`config.mk`:
```
export PLATFORM = ihp-sg13g2
export DESIGN_NAME = pyjamask96_arbiter
export DESIGN_NICKNAME = d
export VERILOG_FILES = /design/src/rtl/pyjamask96_pkg.sv /design/src/rtl/pyjamask96_rr2.sv /design/src/rtl/pyjamask96_arbiter.sv
export SDC_FILE = /design/constraint.sdc
export NUM_CORES = 1
export LEC_CHECK = 0
export ABC_AREA = 1
export BUFFER_PORTS_ARGS = -buffer_cell sg13g2_buf_2
export CAP_MARGIN = 20
export CORE_AREA = 18 18 267 270
export CTS_CLUSTER_DIAMETER = 150
export DETAILED_ROUTE_END_ITERATION = 16
export DIE_AREA = 0 0 285 288
export PLACE_DENSITY = 0.88
export SLEW_MARGIN = 30
export SYNTH_ARGS = -nofsm -noshare
export SYNTH_HDL_FRONTEND = slang
export SYNTH_SLANG_ARGS = --single-unit
```
`constraint.sdc`:
```
create_clock -name clk -period 14.45 [get_ports clk]
set_input_delay 1.445 -clock clk [delete_from_list [all_inputs] [get_ports clk]]
set_output_delay 1.445 -clock clk [all_outputs]
set_load 0.03 [all_outputs]
```
`src/rtl/pyjamask96_pkg.sv`:
```
// ============================================================================
// pyjamask96_pkg : shared byte counts, FSM encoding and watchdog default
// Rev 1.0
// ============================================================================
`default_nettype none

package pyjamask96_pkg;

  localparam int PT_BYTES           = 12;
  localparam int KEY_BYTES          = 16;
  localparam int CT_BYTES           = 12;
  localparam int DEF_TIMEOUT_CYCLES = 64;

  typedef enum logic [2:0] {
    ST_IDLE    = 3'd0,
    ST_LOAD    = 3'd1,
    ST_START   = 3'd2,
    ST_WAIT    = 3'd3,
    ST_COLLECT = 3'd4,
    ST_RESP    = 3'd5
  } state_t;

endpackage

`default_nettype wire

```
`src/rtl/pyjamask96_rr2.sv`:
```
// ============================================================================
// pyjamask96_rr2 : two-way round-robin picker, combinational grant
// Rev 1.0
// ============================================================================
`default_nettype none

module pyjamask96_rr2
  import pyjamask96_pkg::*;
(
  input  logic [1:0] i_req,
  input  logic       i_ptr,
  output logic       o_any,
  output logic       o_id
);

  // i_ptr names the favoured requester, i.e. the complement of the last grant
  always_comb begin
    o_any = |i_req;
    o_id  = 1'b0;
    if (&i_req) begin
      o_id = i_ptr;
    end else if (i_req[1]) begin
      o_id = 1'b1;
    end
  end

endmodule

`default_nettype wire

```
`src/rtl/pyjamask96_arbiter.sv`:
```
// ============================================================================
// pyjamask96_arbiter : shares one byte-serial pyjamask96 core between two
// requesters; optional core watchdog enabled by PYJ_ARB_TIMEOUT_EN. Rev 1.0
// ============================================================================
`default_nettype none

module pyjamask96_arbiter
  import pyjamask96_pkg::*;
#(
  parameter int NREQ           = 2,
  parameter int TIMEOUT_CYCLES = DEF_TIMEOUT_CYCLES
) (
  input  logic            clk,
  input  logic            reset,
  input  logic [NREQ-1:0] req_valid,
  output logic [NREQ-1:0] req_ready,
  input  logic [95:0]     req_pt0,
  input  logic [95:0]     req_pt1,
  input  logic [127:0]    req_key0,
  input  logic [127:0]    req_key1,
  output logic [NREQ-1:0] rsp_valid,
  input  logic [NREQ-1:0] rsp_ready,
  output logic [95:0]     rsp_ct,
  output logic            rsp_err,
  output logic            core_load,
  output logic            core_start,
  output logic [7:0]      core_byte_in,
  output logic [7:0]      core_key_in,
  input  logic            core_valid,
  input  logic [7:0]      core_byte_out,
  output logic            core_reset_n
);

  state_t         r_state;
  state_t         w_next;
  logic           w_accept;
  logic           w_any;
  logic           w_id;
  logic           r_ptr;
  logic           r_gnt;
  logic [3:0]     r_bcnt;
  logic [3:0]     r_ocnt;
  logic [95:0]    r_pt;
  logic [127:0]   r_key;
  logic [95:0]    r_ct;

`ifdef PYJ_ARB_TIMEOUT_EN
  logic           w_timeout;
  logic [15:0]    r_wcnt;
  logic           r_err;
  logic           r_core_pulse;
`else
  logic           w_unused_timeout;
  assign w_unused_timeout = (TIMEOUT_CYCLES != 0);
`endif

  pyjamask96_rr2 u_rr2 (
    .i_req (req_valid),
    .i_ptr (r_ptr),
    .o_any (w_any),
    .o_id  (w_id)
  );

  always_ff @(posedge clk or posedge reset) begin
    if (reset) begin
      r_state <= ST_IDLE;
    end else begin
      r_state <= w_next;
    end
  end

  always_comb begin
    w_next       = r_state;
    w_accept     = 1'b0;
    req_ready    = '0;
    rsp_valid    = '0;
    rsp_ct       = '0;
    rsp_err      = 1'b0;
    core_load    = 1'b0;
    core_start   = 1'b0;
    core_byte_in = 8'h00;
    core_key_in  = 8'h00;
`ifdef PYJ_ARB_TIMEOUT_EN
    w_timeout    = 1'b0;
`endif
    case (r_state)
      ST_IDLE: begin
        if (w_any && !reset) begin
          w_accept        = 1'b1;
          req_ready[w_id] = 1'b1;
          w_next          = ST_LOAD;
        end
      end
      ST_LOAD: begin
        core_load    = (r_bcnt == 4'd0);
        core_key_in  = r_key[127:120];
        core_byte_in = (r_bcnt < 4'(PT_BYTES)) ? r_pt[95:88] : 8'h00;
        if (r_bcnt == 4'(KEY_BYTES - 1)) begin
          w_next = ST_START;
        end
      end
      ST_START: begin
        core_start = 1'b1;
        w_next     = ST_WAIT;
      end
      ST_WAIT: begin
        if (core_valid) begin
          w_next = ST_COLLECT;
        end
`ifdef PYJ_ARB_TIMEOUT_EN
        else if (r_wcnt >= 16'(TIMEOUT_CYCLES - 1)) begin
          w_timeout = 1'b1;
          w_next    = ST_RESP;
        end
`endif
      end
      ST_COLLECT: begin
        if (core_valid && (r_ocnt == 4'(CT_BYTES - 1))) begin
          w_next = ST_RESP;
        end
      end
      ST_RESP: begin
        rsp_valid[r_gnt] = 1'b1;
        rsp_ct           = r_ct;
`ifdef PYJ_ARB_TIMEOUT_EN
        rsp_err          = r_err;
`endif
        if (rsp_ready[r_gnt]) begin
          w_next = ST_IDLE;
        end
      end
      default: w_next = ST_IDLE;
    endcase
  end

  // Operands shift out MSB byte first; result fills LSB byte first
  always_ff @(posedge clk or posedge reset) begin
    if (reset) begin
      r_ptr  <= 1'b0;
      r_gnt  <= 1'b0;
      r_bcnt <= 4'd0;
      r_ocnt <= 4'd0;
      r_pt   <= '0;
      r_key  <= '0;
      r_ct   <= '0;
    end else begin
      case (r_state)
        ST_IDLE: begin
          if (w_accept) begin
            r_gnt  <= w_id;
            r_pt   <= w_id ? req_pt1 : req_pt0;
            r_key  <= w_id ? req_key1 : req_key0;
            r_bcnt <= 4'd0;
            r_ocnt <= 4'd0;
            r_ct   <= '0;
          end
        end
        ST_LOAD: begin
          r_bcnt <= r_bcnt + 4'd1;
          r_pt   <= {r_pt[87:0], 8'h00};
          r_key  <= {r_key[119:0], 8'h00};
        end
        ST_WAIT: begin
          if (core_valid) begin
            r_ct[7:0] <= core_byte_out;
            r_ocnt    <= 4'd1;
          end
        end
        ST_COLLECT: begin
          if (core_valid) begin
            r_ct[{r_ocnt, 3'b000} +: 8] <= core_byte_out;
            r_ocnt                      <= r_ocnt + 4'd1;
          end
        end
        ST_RESP: begin
          if (rsp_ready[r_gnt]) begin
            r_ptr <= ~r_gnt;
          end
        end
        default: ;
      endcase
    end
  end

`ifdef PYJ_ARB_TIMEOUT_EN
  always_ff @(posedge clk or posedge reset) begin
    if (reset) begin
      r_wcnt       <= 16'd0;
      r_err        <= 1'b0;
      r_core_pulse <= 1'b0;
    end else begin
      r_core_pulse <= 1'b0;
      if (w_accept) begin
        r_err <= 1'b0;
      end
      if (r_state == ST_START) begin
        r_wcnt <= 16'd0;
      end else if (r_state == ST_WAIT && r_wcnt != 16'hFFFF) begin
        r_wcnt <= r_wcnt + 16'd1;
      end
      if (w_timeout) begin
        r_err        <= 1'b1;
        r_core_pulse <= 1'b1;
      end
    end
  end

  assign core_reset_n = ~reset & ~r_core_pulse;
`else
  assign core_reset_n = ~reset;
`endif

endmodule

`default_nettype wire

```
Word level (Yosys, flattened, before mapping)

Cells that the tools add are included.

Output and inout port bits: 120
Word-level logic and storage cells: 95
Bits of input ports: 463
Flip-flop bits (word level): 333

Reduce and logical (&&, ||, !) cells: 18
Muxes and demuxes: 42
Equality and inequality tests: 14
Bitwise gates (word level): 2
Shift-type cells: 2
Add/sub/neg operators: 3
Order comparisons: 5

Operators with widths:

| operator                                                                | number |
|---|---|
| 96-bit 2-to-1 mux                                                       | 5 |
| 128-bit 2-to-1 mux                                                      | 2 |
| 128-bit case mux with 2 select lines                                    | 1 |
| 96-bit case mux with 2 select lines                                     | 1 |
| 88-bit case mux with 2 select lines                                     | 1 |
| 96-bit bitwise mux                                                      | 1 |
| 8-bit by 9-bit variable shift with 96-bit output (first input constant) | 1 |
| 8-bit by 9-bit indexed part select with 96-bit output                   | 1 |
| 8-bit 2-to-1 mux                                                        | 4 |
| 8-bit case mux with 3 select lines                                      | 1 |
| 3-bit case mux with 6 select lines                                      | 1 |
| 3-bit 2-to-1 mux                                                        | 5 |
| 2-bit != test (second input constant)                                   | 7 |
| 4-bit 2-to-1 mux                                                        | 3 |
| 4-bit case mux with 3 select lines                                      | 1 |
| 1-bit 2-to-1 mux                                                        | 10 |
| 7-bit negation with 9-bit output                                        | 1 |
| 4-bit by 1-bit adder with 4-bit output (second input constant)          | 2 |
| 4-bit == test (second input constant)                                   | 2 |
| 4-bit case mux with 2 select lines                                      | 1 |
| 2-bit AND reduction                                                     | 4 |
| 3-bit by 2-bit == test with 1-bit output (second input constant)        | 2 |
| 3-bit == test (second input constant)                                   | 2 |
| 2-bit 2-to-1 mux                                                        | 3 |
| 16 further kinds                                                        | 24 |

Longest topological paths before layout

Depth after elaboration: 8
Depth in mapped cells: 14
Mapped depth without buffers: 10

Cells and area by module

A second synthesis with hierarchy kept.

Cell total of the unflattened synthesis: 2297
Area, all modules: 35391.5 µm²

By module, submodules not included:

| module             | cells each | area each (µm²) | instances |
|---|---|---|---|
| pyjamask96_arbiter | 2293       | 35349.8         | 1 |
| pyjamask96_rr2     | 4          | 41.7            | 1 |

Least setup slack after synthesis

Ideal clock, no wire load.

Path type: input -> output
Start point: in reset
End point: out core_reset_n
Stages on the path: 1
Setup slack: 6.770 ns
Arrival: 6.235 ns
Path buffers: 0
Cells stage by stage: inv_1

Longest elaborated chain between the ends: 1

RTL lines:

| what            | RTL line                  | source |
|---|---|---|
| start, declared | pyjamask96_arbiter.sv:14  | `input logic reset,` |
| 1-bit NOT       | pyjamask96_arbiter.sv:210 | `assign core_reset_n = ~reset;` |
| end, declared   | pyjamask96_arbiter.sv:31  | `output logic core_reset_n` |

Every way passes these cells.

Final worst setup path

Start point: in req_valid[1]
End point: out req_ready[1]

Longest elaborated chain between the ends: 8

RTL lines:

| what                                                                                                                            | RTL line                                   | source |
|---|---|---|
| start, declared                                                                                                                 | pyjamask96_arbiter.sv:15                   | `input logic [NREQ-1:0] req_valid,` |
| 1-bit 2-to-1 mux / 2-bit AND reduction (equally long branches)                                                                  | pyjamask96_rr2.sv:22, pyjamask96_rr2.sv:20 |  |
| 1-bit 2-to-1 mux                                                                                                                | pyjamask96_rr2.sv:20                       | `if (&i_req) begin` |
| 1-bit by 2-bit < comparator with 1-bit output (not written as such) / 1-bit greater-or-equal comparator (equally long branches) | pyjamask96_arbiter.sv:90                   | `req_ready[w_id] = 1'b1;` |
| 1-bit logical AND (not written as such)                                                                                         | pyjamask96_arbiter.sv:90                   |  |
| 1-bit 2-to-1 mux (not written as such)                                                                                          | pyjamask96_arbiter.sv:90                   |  |
| 1-bit demux with 1-bit select                                                                                                   | pyjamask96_arbiter.sv:90                   |  |
| 2-bit 2-to-1 mux (*)                                                                                                            | pyjamask96_arbiter.sv:88                   | `if (w_any && !reset) begin` |
| 2-bit 2-to-1 mux (*)                                                                                                            | pyjamask96_arbiter.sv:86                   | `case (r_state)` |
| end, declared                                                                                                                   | pyjamask96_arbiter.sv:16                   | `output logic [NREQ-1:0] req_ready,` |

Mark *: on every way between the ends. The rest lies on a longest branch, timed or not.

==> flow_summary.toml <==
[outcome]
status = "completed"

[routing]
post_drt_wl_per_cell_um = 27.3
ant_nets = 0
drc = 0
wl_um = 94300
first_pass_iters = 5
num_vias = 21086
routed_via_density = 6.10
first_iter_violations = 1664

[worst_setup_path]
cp_max_fo = 7
r2r_end = "r_key[8]"
cp-start-kind = "input port"
r2r_start = "r_ptr"
worstPathArrival_ns = 2.59
crit_type = "input port to primary output"
reg2regPathDepth = 15
regToRegSetupSlack_ns = 11.62
critical_path_required_ns = 13.01
crit_path_end_kind = "primary output"

[global_route]
antenna_found_initial = 0
grt_max_degree = 9
grt-ovfl-total = 0
grt_pass1_vias = 20582
grt_pass1_wl_um = 142000
grtUsageTotal = 0.145

[clocking]
cts-resized-gates = 0
worstSkewPairLatency_ns = 0.32
postCtsSetupBuffers = 0
cts_root_buf = "buf_8"
cts.sinks = 333
cts_buffers = 51
clk_pin_slew_ns = 0.02
htree_levels = 3
ctsLongestPathBuffers = 3
cts_tree = "built"
hold_buffers = 0

[logic_synthesis]
ys_seq_area_frac = 0.452
synthTopCellsByCount = "nand2_1, inv_1, o21ai_1, a21oi_1, dfrbpq_1"
postSynthCellCount = 2716
synth_cell_types = 29
synth.largest_area_cell = "dfrbpq_1"
synth_area_mm2 = 0.0361
avgSynthCellArea_um2 = 13.3
yosys_warnings = 1
synth_top_area_share = 0.452
syn_nets = 3179
ys.flop_type = "dfrbpq_1"
yosysMostFrequentCell = "nand2_1"
synth_seq_cells = 333
synthTopCellsByArea = "dfrbpq_1, o21ai_1, a21oi_1"

[placed_design]
post-place-ws_ns = 10.39
place_hpwl_um = 77700
port-buffer-count = 581
place.gp.congestion = 0.634

[min_path]
whs_endpoint = "r_ct[49]"
hold_class = "flop to flop"
hp-start = "r_ct[49]"
hold_depth = 2

[timing]
final.min_clock_period_ns = 4.03
drv_fanout = 0
setup_ws_ns = 10.42
finalSetupViolCount = 0
slew_viol_final = 0
worst_pin_slew_ns = 0.460
fmax_mhz = 248
slew_headroom = 0.817
hold_viol = 0
skew_ns = 0.0104
finalCritPeriodShare = 0.279
fin_tns_setup_ns = 0
grt_setup_unrepaired = "false"

[pwr]
peakVddDrop_v = 0.00150
combinationalPowerShare = 0.336
switching_share = 0.321
seq_power_share = 0.458
leakage_nw = 1470
pwr_density_cell_mw_per_mm2 = 90.1
pwr-share-clk = 0.205
p_int_w = 0.00266
switchingPower_w = 0.00126

[die]
die-area_mm2 = 0.0821
die_h_um = 288
io_pins = 583
rows = 66
initial_core_util = 0.582
core-area_mm2 = 0.0620
die_width_um = 285
tap_cells = 0

[layout]
syn2layout_area_growth_pct = 20.3
antenna_cells = 0
num-nets-final = 3912
drive_above_1_share = 0.207
nFillCells = 2864

[run]
max-cap-violations = 0
-- logic make-up (layout without fill, tap and decap cells) --
group                     Yosys count  after routing  share of synthesized area
DFF                               333            333                      0.452
and+or+nand+nor                   799            799                      0.175
xor gates and xnor gates            1              1                   0.000402
AOI/OAI and AO/OA                 903            903                      0.229
other                               1              1                   0.000201
buffers and inverters             679           1417                      0.144
-- layout make-up --
class                      count  area [µm²]  area share
timing repair buffer         888        7500       0.173
multi-input combinational   1703       14600       0.336
inverter                     471        2620      0.0603
sequential                   333       16300       0.375
clock buffer                  58        2410      0.0555
tie                            1        7.26    0.000167
-- layer usage --
layer	up-vias	GRT usage	share of wire	wire length (µm)
Metal4	8	0.0163	0.079	7410
Metal5	-	0	0.00054	51
Metal2	9754	0.354	0.48	45300
Metal3	1010	0.225	0.44	41500
Metal1	10314	-	-	-
-- registers in the layout (all words and copies together) (netlist names) --
| name | flops |
|---|---|
| r_key | 128 |
| r_ct | 96 |
| r_pt | 96 |
| r_bcnt | 4 |
| r_ocnt | 4 |
| r_state | 3 |
| r_gnt | 1 |
| r_ptr | 1 |
-- layout by cell type, fill, tap and decap left out, types with 15 or more instances in the layout --
cell type / n
buf_1: 307
buf_16: 48
nand3_1: 29
o21ai_1: 455
buf_2: 581
nor2_1: 76
dfrbpq_1: 333
inv_1: 461
nand2_1: 509
a21oi_1: 422
nor2b_1: 106
nor2_2: 15
nand2_2: 47
a22oi_1: 16
-- worst max-delay path: stages --
cell     delay (ns)
buf_2          0.06
inv_1          0.04
a21oi_1        0.32
inv_1          0.12
nor2_1         0.36
buf_2          0.23
-- stage by stage --
stage          utilization  hold slack (ns)  power [W]  cell area, µm²  cells
4_1_cts              0.700            0.289    0.00389           43400   3454
3_3_place_gp         0.662            0.278    0.00302           41000   3396
2_1_floorplan            -            0.262    0.00280           36100   2716
5_1_grt              0.700            0.301    0.00413           43400   3454
6_report             0.700            0.290    0.00392           43400   3454
3_5_place_dp         0.662            0.282    0.00308           41000   3396
-- power by group through the flow --
| stage | Clock (W) | Sequential [W] | Combinational (W) |
|---|---|---|---|
| floorplan | 0 | 0.00181 | 0.000997 |
| global placement | 0 | 0.00180 | 0.00123 |
| detailed placement | 0 | 0.00180 | 0.00128 |
| CTS | 0.000803 | 0.00179 | 0.00130 |
| global route | 0.000835 | 0.00181 | 0.00148 |
| finish | 0.000804 | 0.00179 | 0.00132 |
-- worst max-delay path by stage --
stage / start / to / depth (start not counted)
floorplan: reset / core_reset_n / 1
global placement: req_valid[1] / req_ready[1] / 6
detailed placement: req_valid[1] / r_key[9] / 16
CTS: req_valid[1] / req_ready[1] / 6
global route: req_valid[1] / req_ready[1] / 6
finish: req_valid[1] / req_ready[1] / 6
Power figures use the tool's default switching activity.
